### config.mk
export PLATFORM = asap7
export DESIGN_NAME = vc_phase_sched
export DESIGN_NICKNAME = d
export VERILOG_FILES = /design/src/rtl/vc_phase_sched.sv
export SDC_FILE = /design/constraint.sdc
export NUM_CORES = 1
export LEC_CHECK = 0
export BUFFER_PORTS_ARGS = -buffer_cell BUFx2_ASAP7_75t_R
export CAP_MARGIN = 10
export CORE_MARGIN = 1.5
export CORE_UTILIZATION = 50
export CORNER = WC
export CTS_CLUSTER_DIAMETER = 5
export DETAILED_ROUTE_END_ITERATION = 8
export GPL_TIMING_DRIVEN = 0
export MAX_ROUTING_LAYER = M5
export PLACE_DENSITY = 0.9
export SETUP_SLACK_MARGIN = 20.0
export SYNTH_ARGS = -nofsm -noshare
export SYNTH_HDL_FRONTEND = slang
export SYNTH_SLANG_ARGS = --single-unit
### constraint.sdc
# times in ps, capacitances in fF
create_clock -name clk -period 404 [get_ports clk]
set_clock_uncertainty 20 [all_clocks]
set_input_delay 0 -clock clk [delete_from_list [all_inputs] [get_ports clk]]
set_output_delay 0 -clock clk [all_outputs]
set_load 1 [all_outputs]
### src/rtl/vc_phase_sched.sv
// vc_phase_sched
//   Global virtual-channel phase generator shared by every router in one
//   clock domain. NUM_VC phases of PHASE_LEN cycles each rotate in order.
//   Disabled VCs (vc_en bit low) are skipped. hold freezes the rotation and
//   sync realigns it to the first enabled VC.
//
// Ports
//   clk          in   rising-edge clock
//   reset        in   synchronous, active-high
//   hold         in   freeze cycle counter, phase and epoch
//   sync         in   realign to the first enabled VC with count 0
//   vc_en        in   [NUM_VC] VC enable mask
//   phase        out  [PW] current phase index (registered)
//   phase_oh     out  [NUM_VC] one-hot of phase, zero when !phase_valid
//   polarity     out  phase[0], the legacy even/odd output
//   phase_valid  out  phase names an enabled VC (registered)
//   phase_start  out  single-cycle pulse on the first cycle of a new phase
//   phase_last   out  last cycle of the phase and not held (combinational)
//   epoch        out  [EPOCH_W] completed rotations, wraps
//
// Edge priority: reset > sync > mask fix-up > hold > normal count.
module vc_phase_sched #(
  parameter int NUM_VC    = 2,
  parameter int PHASE_LEN = 1,
  parameter int EPOCH_W   = 8,
  localparam int PW = (NUM_VC    > 1) ? $clog2(NUM_VC)    : 1,
  localparam int CW = (PHASE_LEN > 1) ? $clog2(PHASE_LEN) : 1
) (
  input  logic               clk,
  input  logic               reset,
  input  logic               hold,
  input  logic               sync,
  input  logic [NUM_VC-1:0]  vc_en,
  output logic [PW-1:0]      phase,
  output logic [NUM_VC-1:0]  phase_oh,
  output logic               polarity,
  output logic               phase_valid,
  output logic               phase_start,
  output logic               phase_last,
  output logic [EPOCH_W-1:0] epoch
);

  localparam logic [CW-1:0] CNT_LAST = CW'(PHASE_LEN - 1);

  logic [PW-1:0]      phase_q;
  logic [CW-1:0]      cnt_q;
  logic [EPOCH_W-1:0] epoch_q;
  logic               valid_q;
  logic               start_q;

  logic                any_en;
  logic                cur_en;
  logic [PW-1:0]       nxt_phase;
  logic [PW-1:0]       first_phase;
  logic                wrap;
  logic [NUM_VC-1:0]   cur_sh;
  logic [2*NUM_VC-1:0] rot_sh;
  int                  nxt_idx;

  // Offset of the lowest set bit of v (NUM_VC when v is zero).
  function automatic int lowest(input logic [NUM_VC-1:0] v);
    int                d;
    logic [NUM_VC-1:0] t;
    logic              found;
    d     = 0;
    t     = v;
    found = 1'b0;
    for (int k = 0; k < NUM_VC; k++) begin
      if (!found) begin
        if (t[0]) found = 1'b1;
        else      d = d + 1;
      end
      t = t >> 1;
    end
    return d;
  endfunction

  always_comb begin
    any_en  = |vc_en;
    cur_sh  = vc_en >> phase_q;
    cur_en  = cur_sh[0];
    // Circular search starting just after the current phase: shifting a
    // doubled copy of the mask puts index phase+1 at bit 0, so the lowest set
    // bit gives the distance to the next enabled VC. Distance NUM_VC-1 lands
    // back on phase itself when it is the only enabled VC.
    rot_sh  = {vc_en, vc_en} >> (int'(phase_q) + 1);
    nxt_idx = int'(phase_q) + 1 + lowest(rot_sh[NUM_VC-1:0]);
    if (nxt_idx >= NUM_VC) nxt_idx = nxt_idx - NUM_VC;
    nxt_phase   = PW'(nxt_idx);
    first_phase = PW'(lowest(vc_en));
    // A move to an index not above the old one completed a rotation.
    wrap        = (nxt_phase <= phase_q);
  end

  always_ff @(posedge clk) begin
    if (reset) begin
      phase_q <= '0;
      cnt_q   <= '0;
      epoch_q <= '0;
      valid_q <= 1'b0;
      start_q <= 1'b0;
    end else if (sync) begin
      cnt_q <= '0;
      if (any_en) begin
        phase_q <= first_phase;
        valid_q <= 1'b1;
        start_q <= 1'b1;
      end else begin
        phase_q <= '0;
        valid_q <= 1'b0;
        start_q <= 1'b0;
      end
    end else if (!any_en) begin
      // Nothing to own a phase: freeze and report invalid.
      valid_q <= 1'b0;
      start_q <= 1'b0;
    end else if (!cur_en) begin
      // Current VC was disabled: hand the phase on immediately, even mid-phase.
      phase_q <= nxt_phase;
      cnt_q   <= '0;
      valid_q <= 1'b1;
      start_q <= 1'b1;
      if (wrap) epoch_q <= epoch_q + EPOCH_W'(1);
    end else if (hold) begin
      valid_q <= 1'b1;
      start_q <= 1'b0;
    end else if (cnt_q == CNT_LAST) begin
      phase_q <= nxt_phase;
      cnt_q   <= '0;
      valid_q <= 1'b1;
      start_q <= 1'b1;
      if (wrap) epoch_q <= epoch_q + EPOCH_W'(1);
    end else begin
      cnt_q   <= cnt_q + CW'(1);
      valid_q <= 1'b1;
      start_q <= 1'b0;
    end
  end

  assign phase       = phase_q;
  assign phase_oh    = valid_q ? (NUM_VC'(1) << phase_q) : '0;
  assign polarity    = phase_q[0];
  assign phase_valid = valid_q;
  assign phase_start = start_q;
  assign phase_last  = (cnt_q == CNT_LAST) && valid_q && !hold;
  assign epoch       = epoch_q;

endmodule

==> impl_metrics.tcl, run 1 <==
set metrics [dict create \
    outcome "completed" \
    layout_min_cycle_time_ps 368 \
    die_height_um 7.17 \
    port_buffers 20 \
    critPathCaptureType "flop" \
    drt-vias-per-instance 5.19 \
    ys.warnings.count 1 \
    first_global_vias 684 \
    synth_cells 71 \
    core_um2 15.5 \
    htreeDepth 1 \
    post-route-util_pct 77.3 \
    drt_pre_antenna_iters 2 \
    final_hold_viol_count 0 \
    root_buffer "BUFx2_ASAP7_75t_R" \
    start_util_pct 56.0 \
    route.detailed.drc 0 \
    grt_max_degree 11 \
    grt_setup_unrepaired "false" \
    leakage_uw 0.164 \
    route.vias.total 690 \
    dpl_wire_length_um 129 \
    die_outline_area_um2 51.4 \
    timing.fmax_mhz 2710 \
    number_of_nets_in_the_finished_design 112 \
    instances_no_fill 133 \
    synth-seq-cells 11 \
    first_pass_grt_wire_length_um 267 \
    max_stage_delay_ps 87 \
    transition_time_at_the_pin_with_the_least_slew_margin_ps 73.9 \
    period_share_pct 91.2 \
    floorplan.die.width_um 7.17 \
    synth.cell_area_um2 8.69 \
    placementRows 14 \
    worstPathMaxFanout 7 \
    synth.yosys.seq_area_share_pct 36.9 \
    min_path_type "input port to flop" \
    gp_congestion 0.559 \
    cts_sinks 11 \
    wp_data_required_ps 427 \
    finalPower_uw 51.7 \
    grt.overflow.total 0 \
    num_antenna_cells 0 \
    wire_per_inst_um 1.21 \
    worst_setup_path_start_kind "flop" \
    setup_tns_ps 0 \
    num_io_pins 21 \
    ctsLongestPathBuffers 2 \
    finalMaxSlewViolations 0 \
    critPathMostFrequentCell "BUFx6f_ASAP7_75t_R" \
    placed_area_um2 11.0 \
    grt_use_total_pct 5.49 \
    synth_area_per_cell_um2 0.122 \
    peakVddDrop_uv 1500 \
    postRouteAntennaNets 0 \
    syn_to_final_growth_pct 37.9 \
    cts_tree "done" \
    later_pin_clock_latency_in_the_skew_report_ps 59 \
    layout.cell_area.non_filler_um2 12.0 \
    mappedNetlistNets 77 \
    cts_made_buffers 3 \
    timing.max_cap.violations 0 \
    synth.lib_cells_used.distinct 23 \
    timing.setup.critical_path_class "flop to flop" \
    cell_chain_critical_path "OR2x2, AO21x2, AO21x1, BUFx6f, OAI21x1, OA211x2, BUFx6f" \
    dr.first_iter.drc_count 3 \
    slew_headroom_pct 76.9 \
    dp_cells 119 \
    finalSetupViolations 0 \
    worstPathArrival_ps 391 \
    drt_wl_total_um 161 \
    power-per-cell-area_mw_per_mm2 4310 \
    cp_num_buf_inv 2 \
    cts_resized 0 \
    layout_cell_share_with_drive_strength_beyond_1_pct 51.4 \
    clk_pin_slew_ps 31 \
    cpMaxStageDelayCell "DFFHQNx1_ASAP7_75t_R" \
    timing.critical_path.max_delay_family "compound AO/OA/AOI/OAI gates" \
]
## placed cells by master, fill, tap and decap left out, types with 2 or more instances in the layout
master / netlist / layout
OR2x2_ASAP7_75t_R: 2 / 2
OA211x2_ASAP7_75t_R: 2 / 2
BUFx2_ASAP7_75t_R: 2 / 36
OAI21x1_ASAP7_75t_R: 5 / 5
BUFx6f_ASAP7_75t_R: 2 / 2
NAND2x1_ASAP7_75t_R: 3 / 3
NOR2x1_ASAP7_75t_R: 2 / 2
AO21x1_ASAP7_75t_R: 4 / 4
OR4x1_ASAP7_75t_R: 2 / 2
AND3x1_ASAP7_75t_R: 3 / 3
OR3x1_ASAP7_75t_R: 4 / 4
DFFHQNx1_ASAP7_75t_R: 11 / 11
OA21x2_ASAP7_75t_R: 2 / 2
NAND3x1_ASAP7_75t_R: 2 / 2
INVx1_ASAP7_75t_R: 13 / 13
AND2x2_ASAP7_75t_R: 5 / 5
## power breakdown
part	internal [uW]	total (uW)	switching [uW]	leakage, uW
sequential	26.0	26.6	0.514	0.0290
combinational	4.93	9.08	4.02	0.131
clock	7.79	16.0	8.22	0.00377
total	38.7	51.7	12.8	0.164
## synth_stat cells, drive strengths merged
cell type	instances	area share, %
AND2	5	5.0
AND3	4	4.2
AO21	5	5.2
BUF	4	5.0
DFFHQN	11	37
INV	14	7.6
NAND2	4	4.7
NAND3	2	3.7
NOR2	2	2.0
OA21	2	2.3
OA211	2	2.7
OAI21	5	6.7
OAI22	1	1.7
OR2	2	2.0
OR3	4	4.0
OR4	2	2.3
XNOR2	2	3.9
## sequential cells by signal, summed over array words and instances (netlist names)
| register | cells |
|---|---|
| phase_valid | 1 |
| phase_start | 1 |
| phase | 1 |
| epoch | 8 |
## layer usage
layer / vias up / global-route usage [%] / routed length, um
M7: - / - / 0
M6: 0 / - / 0
M5: 0 / 3.61 / 13
M4: 16 / 1.16 / 10
M3: 39 / 9.07 / 84
M2: 343 / 6.78 / 53
M1: 292 / - / -
## cells by family (layout without fill, tap and decap cells)
kind of cell,count (synthesis),after routing,share of synthesized area (%)
AOI/OAI and AO/OA,15,15,18.6
buffers and inverters,18,52,12.6
xor gates and xnor gates,2,2,3.86
DFF,11,11,36.9
and+or+nand+nor,25,25,28.0
## path summary, 6_finish.rpt
path	start	to	slack (ps)	cells past startpoint
worst max register to register	phase	epoch[4]	36	7
worst min-delay path	sync	phase_start	19	4
worst max-delay path	phase	epoch[4]	36	7
worst min register to register	epoch[1]	epoch[2]	85	2
## timing repair
item                                   CTS  global route
setup endpoints to repair                1             0
setup buffers                            1             0
hold buffers                             9             0
endpoints found under the hold margin    6             0
## tightest hold or removal path, cell delays in order
cell and delay (ps):
BUFx2_ASAP7_75t_R 19, BUFx2_ASAP7_75t_R 28, OR3x1_ASAP7_75t_R 22, AND2x2_ASAP7_75t_R 26
## through the flow
| stage | worst slack [ps] | hold WS, ps |
|---|---|---|
| 2_1_floorplan | 14.8 | -10.0 |
| 3_3_place_gp | 3.33 | 31.8 |
| 3_5_place_dp | -0.452 | 31.8 |
| 4_1_cts | 34.9 | 16.4 |
| 5_1_grt | 21.2 | 17.2 |
| 6_report | 35.6 | 19.0 |
## final cells by class
cell class / instances / area, um^2
Fill cell: 87 / 3.53
Sequential cell: 11 / 3.21
Multi-Input combinational cell: 42 / 4.39
Timing Repair Buffer: 30 / 2.19
Clock buffer: 4 / 0.292
Inverter: 14 / 0.656
Tap cell: 28 / 0.816
Buffer: 4 / 0.437
No activity file was read; power rests on OpenSTA's default activity.
==> run 2: changes to the inputs <==
ABC_AREA = 1   (was not set)
CORE_ASPECT_RATIO = 1.25   (was not set)
CORE_UTILIZATION = 53   (was 50)
PLACE_DENSITY = 0.92   (was 0.9)
==> run 2 against run 1 <==
Synthesized cell count up 37%. Worst hold slack got worse by 16 ps. Design area grew 23%. Worst setup slack gained 4.4 ps. Critical path type unchanged. Critical endpoint is now epoch[6]. Largest power group unchanged.
==> impl_metrics.tcl, run 2 <==
set metrics [dict create \
    outcome "completed" \
    timing.rr.start "epoch[0]" \
    synth.yosys.seq_area_share_pct 28.3 \
    cts_sinks 11 \
    timing.max_cap.violations 0 \
    setup_tns_ps 0 \
    cts_made_buffers 3 \
    ys.flop_type "DFFHQNx1_ASAP7_75t_R" \
    layout_min_cycle_time_ps 364 \
    timing.critical_path.max_delay_family "simple AND/OR/NAND/NOR gates" \
    route.vias.total 840 \
    synth.cell_area_um2 11.3 \
    later_pin_clock_latency_in_the_skew_report_ps 58 \
    synth.lib_cells_used.distinct 17 \
    finalPower_uw 57.7 \
    dr.first_iter.drc_count 5 \
    m4WireLength_um 14 \
    final_hold_viol_count 0 \
    critical_path.reg2reg.endpoint "epoch[6]" \
    clk_pin_slew_ps 32 \
    synth_top_area_cell "DFFHQNx1_ASAP7_75t_R" \
    cts_tree "done" \
    finalSetupViolations 0 \
    hold_end "phase" \
    port_buffers 19 \
    postRouteAntennaNets 0 \
    number_of_nets_in_the_finished_design 137 \
    ys.warnings.count 1 \
    grt_use_total_pct 5.90 \
    root_buffer "BUFx2_ASAP7_75t_R" \
    worstPathMaxFanout 4 \
    synth.cells.most_frequent "20 x INVx1_ASAP7_75t_R, 13 x NOR2x1_ASAP7_75t_R, 12 x AOI21x1_ASAP7_75t_R, 12 x OAI21x1_ASAP7_75t_R" \
    cell_chain_critical_path "NOR2x1, NAND2x1, INVx1, AND2x2, INVx1, OAI21x1, NOR2x1" \
    reg2reg_slack_ps 40 \
    layout_common_cells "36 x BUFx2_ASAP7_75t_R, 20 x INVx1_ASAP7_75t_R, 13 x NOR2x1_ASAP7_75t_R" \
    asyncSetResetFlopFracSynth_pct 0 \
    number_of_cells_traversed_by_the_worst_hold_path 5 \
    wire_per_inst_um 1.22 \
    drt_pre_antenna_iters 2 \
    wl_m2_um 80 \
    yosys.cell_count.top_type "INVx1_ASAP7_75t_R" \
    worst_setup_path_start_kind "flop" \
    synth_cells 97 \
    num_io_pins 21 \
    timing.setup.critical_path_class "flop to flop" \
    peakVddDrop_uv 1360 \
    core_um2 19.9 \
    cp_num_buf_inv 2 \
    period_share_pct 90.1 \
    start_util_pct 56.8 \
    first_global_vias 821 \
    first_pass_grt_wire_length_um 347 \
    htreeDepth 1 \
    synth-seq-cells 11 \
    drt_wl_total_um 202 \
    placementRows 18 \
    die_outline_area_um2 58.3 \
    dpl_wire_length_um 164 \
    cpMaxStageDelayCell "DFFHQNx1_ASAP7_75t_R" \
    grt_max_degree 9 \
    topmost_layer_with_routed_signal_wires "M5" \
    fin_hold_ws_ps 3.46 \
    mappedNetlistNets 103 \
    layout_cell_share_with_drive_strength_beyond_1_pct 35.4 \
    ctsLongestPathBuffers 2 \
    cts_resized 0 \
    r2r_cells 7 \
    route.detailed.drc 0 \
    hold_path.startpoint "sync" \
    timing.fmax_mhz 2750 \
    grt_setup_unrepaired "false" \
    floorplan.die.width_um 7.14 \
    die_height_um 8.17 \
    drt-vias-per-instance 5.06 \
    number_of_flip_flops_in_the_largest_register 8 \
    leakage_uw 0.177 \
    slew_headroom_pct 61.6 \
    finalMaxSlewViolations 0 \
    synth_area_per_cell_um2 0.117 \
    wp_data_required_ps 423 \
    grt.overflow.total 0 \
    gp_congestion 0.584 \
    yosys.area.top_type_share_pct 28.3 \
    power-per-cell-area_mw_per_mm2 3900 \
    transition_time_at_the_pin_with_the_least_slew_margin_ps 123 \
    min_path_type "input port to flop" \
    m3_length_um 99 \
    critPathCaptureType "flop" \
    max_stage_delay_ps 105 \
    post_synth_main_area_contributors "DFFHQNx1_ASAP7_75t_R 28%, AOI21x1_ASAP7_75t_R 12%, OAI21x1_ASAP7_75t_R 12%" \
    layout.cells.most_common "BUFx2_ASAP7_75t_R" \
    syn_to_final_growth_pct 30.5 \
    worstPathArrival_ps 383 \
    num_antenna_cells 0 \
]
-- run 2: changes by cell type after synthesis, sizes merged, moves of 4 or more --
cell / previous run / this run
AOI21: 0 / 12
NOR2: 2 / 14
INV: 14 / 22
NAND2: 4 / 11
OAI21: 5 / 12
AO21: 5 / 0
XOR2: 0 / 4
-- run 2: worst max path at each step --
| stage | startpoint | end | slack (ps) | depth (start not counted) |
|---|---|---|---|---|
| 2_1_floorplan | phase | epoch[5] | 52 | 7 |
| 3_3_place_gp | phase | epoch[5] | 29 | 7 |
| 3_5_place_dp | phase | epoch[5] | 26 | 7 |
| 4_1_cts | phase | epoch[5] | 22 | 7 |
| 5_1_grt | epoch[0] | epoch[6] | 28 | 7 |
| 6_report | epoch[0] | epoch[6] | 40 | 7 |
-- run 2: metrics by stage --
stage | setup slack [ps] | utilization [%] | cell area [um^2] | cells
after global routing | 27.8 | 74.1 | 14.8 | 166
final | 40.0 | 74.1 | 14.8 | 166
after global placement | 29.2 | 69.0 | 13.8 | 152
after detailed placement | 26.4 | 69.0 | 13.8 | 152
after CTS | 21.6 | 73.8 | 14.7 | 165
after floorplan | 52.0 | - | 11.3 | 97
-- run 2: metal layers --
| metal | track usage (%) | vias to the layer above |
|---|---|---|
| M7 | - | - |
| M6 | - | 0 |
| M5 | 1.49 | 0 |
| M4 | 1.95 | 10 |
| M3 | 9.38 | 34 |
| M2 | 9.13 | 437 |
| M1 | - | 359 |
-- run 2: cells by family after synthesis --
kind of cell | synth area share, %
simple gates | 27.2
buf+inv | 14.2
compound gates | 24.7
xor+xnor | 5.66
flops | 28.3
-- run 2: layout make-up --
class | count | area (um^2)
multi-input combinational | 60 | 6.52
fill | 113 | 5.16
sequential | 11 | 3.21
timing repair buffer | 29 | 2.11
inverter | 22 | 1.12
tap | 36 | 1.05
buffer | 4 | 0.481
clock buffer | 4 | 0.292
-- run 2: tightest hold or removal path, stage by stage --
cell and delay (ps):
BUFx2_ASAP7_75t_R 19, BUFx2_ASAP7_75t_R 29, INVx1_ASAP7_75t_R 15, NAND3x1_ASAP7_75t_R 25
AOI21x1_ASAP7_75t_R 16
-- run 2: power by group --
group	switching, uW	internal [uW]	total [uW]
Combinational	8.34	6.32	14.8
Clock	8.24	7.80	16.0
Sequential	0.724	26.1	26.9
-- run 2: repair_timing --
action,4_1_cts,5_1_grt
hold buffers,9,0
endpoints found under the hold margin,11,0
setup endpoints to repair,0,8
setup buffers,0,1
==> run 3: changes to the inputs <==
RECOVER_POWER = 100   (was not set)
==> run 3 against run 2 <==
Register-to-register slack is essentially flat. Largest power group unchanged. Power about the same. Critical path depth stayed put. First-iteration DRC count did not move. Die area is the same. Global-route usage did not move. Count of clock-buffer cells in the layout unchanged. Non-clock buffer count did not move. Combinational power hardly changed.
==> impl_metrics.tcl, run 3 (synthesis gave the netlist of run 2 again) <==
set metrics [dict create \
    outcome "completed" \
    postRouteAntennaNets 0 \
    fin_hold_ws_ps 3.46 \
    placementRows 18 \
    cts_resized 0 \
    finalPower_uw 57.7 \
    dr.first_iter.drc_count 5 \
    layout_cell_share_with_drive_strength_beyond_1_pct 34.6 \
    critPathCaptureType "flop" \
    preCtsSetupSlack_ps 26.4 \
    grt_setup_unrepaired "false" \
    start_util_pct 56.8 \
    timing.setup.critical_path_class "flop to flop" \
    drt_wl_total_um 202 \
    final_hold_viol_count 0 \
    worstPathArrival_ps 383 \
    wp_data_required_ps 423 \
    leakage_uw 0.176 \
    cts_sinks 11 \
    core_um2 19.9 \
    htreeDepth 1 \
    worst_setup_path_start_kind "flop" \
    number_of_flip_flops_in_the_largest_register 8 \
    transition_time_at_the_pin_with_the_least_slew_margin_ps 123 \
    drt_pre_antenna_iters 2 \
    drt-vias-per-instance 5.06 \
    reg2reg_slack_ps 40 \
    layout_min_cycle_time_ps 364 \
    grt.overflow.total 0 \
    die_height_um 8.17 \
    number_of_cells_traversed_by_the_worst_hold_path 5 \
    setup_tns_ps 0 \
    cts_tree "done" \
    layout_setup_ws_ps 40.0 \
    worstPathMaxFanout 4 \
    route.detailed.drc 0 \
    min_path_type "input port to flop" \
    timing.max_cap.violations 0 \
    cts_made_buffers 3 \
    die_outline_area_um2 58.3 \
    route.vias.total 840 \
    num_antenna_cells 0 \
    floorplan.die.width_um 7.14 \
    syn_to_final_growth_pct 30.4 \
    first_pass_grt_wire_length_um 347 \
    grt_max_degree 9 \
    r2r_cells 7 \
    grt_use_total_pct 5.90 \
    layout_common_cells "36 x BUFx2_ASAP7_75t_R, 21 x INVx1_ASAP7_75t_R, 13 x NOR2x1_ASAP7_75t_R" \
    layout.cells.most_common "BUFx2_ASAP7_75t_R" \
    port_buffers 19 \
    number_of_nets_in_the_finished_design 137 \
    num_io_pins 21 \
    wire_per_inst_um 1.22 \
    clk_pin_slew_ps 32 \
    dpl_wire_length_um 164 \
    ctsLongestPathBuffers 2 \
    period_share_pct 90.1 \
    power-per-cell-area_mw_per_mm2 3910 \
    peakVddDrop_uv 1360 \
    first_global_vias 821 \
    finalSetupViolations 0 \
    timing.fmax_mhz 2750 \
    root_buffer "BUFx2_ASAP7_75t_R" \
    gp_congestion 0.584 \
    later_pin_clock_latency_in_the_skew_report_ps 58 \
    finalMaxSlewViolations 0 \
    slew_headroom_pct 61.6 \
]
[run 3: metrics by stage]
stage	cell area [um^2]	utilization [%]	cells
final	14.8	74.0	166
after global routing	14.8	74.0	166
after CTS	14.7	73.8	165
after detailed placement	13.8	69.0	152
after global placement	13.8	69.0	152
after floorplan	11.3	-	97
[run 3: layout make-up]
class,instances,area [um^2]
multi-input combinational,60,6.52
fill,113,5.18
sequential,11,3.21
timing repair buffer,29,2.11
inverter,22,1.11
tap,36,1.05
buffer,4,0.481
clock buffer,4,0.292
[run 3: worst max-delay path, stage by stage (launching register included)]
cell and delay (ps):
DFFHQNx1_ASAP7_75t_R 105, NOR2x1_ASAP7_75t_R 52, NAND2x1_ASAP7_75t_R 47, INVx1_ASAP7_75t_R 30, AND2x2_ASAP7_75t_R 39, INVx1_ASAP7_75t_R 17
OAI21x1_ASAP7_75t_R 16, NOR2x1_ASAP7_75t_R 17
[run 3: path summary, 6_finish.rpt]
kind              end     start
max reg2reg  epoch[6]  epoch[0]
min reg2reg  epoch[7]  epoch[7]
min             phase      sync
max          epoch[6]  epoch[0]
[run 3: what timing repair did]
item / CTS / global route
setup buffers: 0 / 1
setup endpoints to repair: 0 / 8
endpoints found under the hold margin: 11 / 0
hold buffers: 9 / 0
[run 3: power breakdown]
part | switching, uW | internal [uW]
Combinational | 8.34 | 6.32
Sequential | 0.724 | 26.1
Clock | 8.24 | 7.80
Total | 17.3 | 40.2
[run 3: layer usage]
metal / wire length [um] / part of all wire, % / track usage, %
M3: 99 / 49 / 9.38
M7: 0 / 0 / -
M2: 80 / 40 / 9.13
M6: 0 / 0 / -
M4: 14 / 6.9 / 1.95
M5: 7 / 3.5 / 1.49
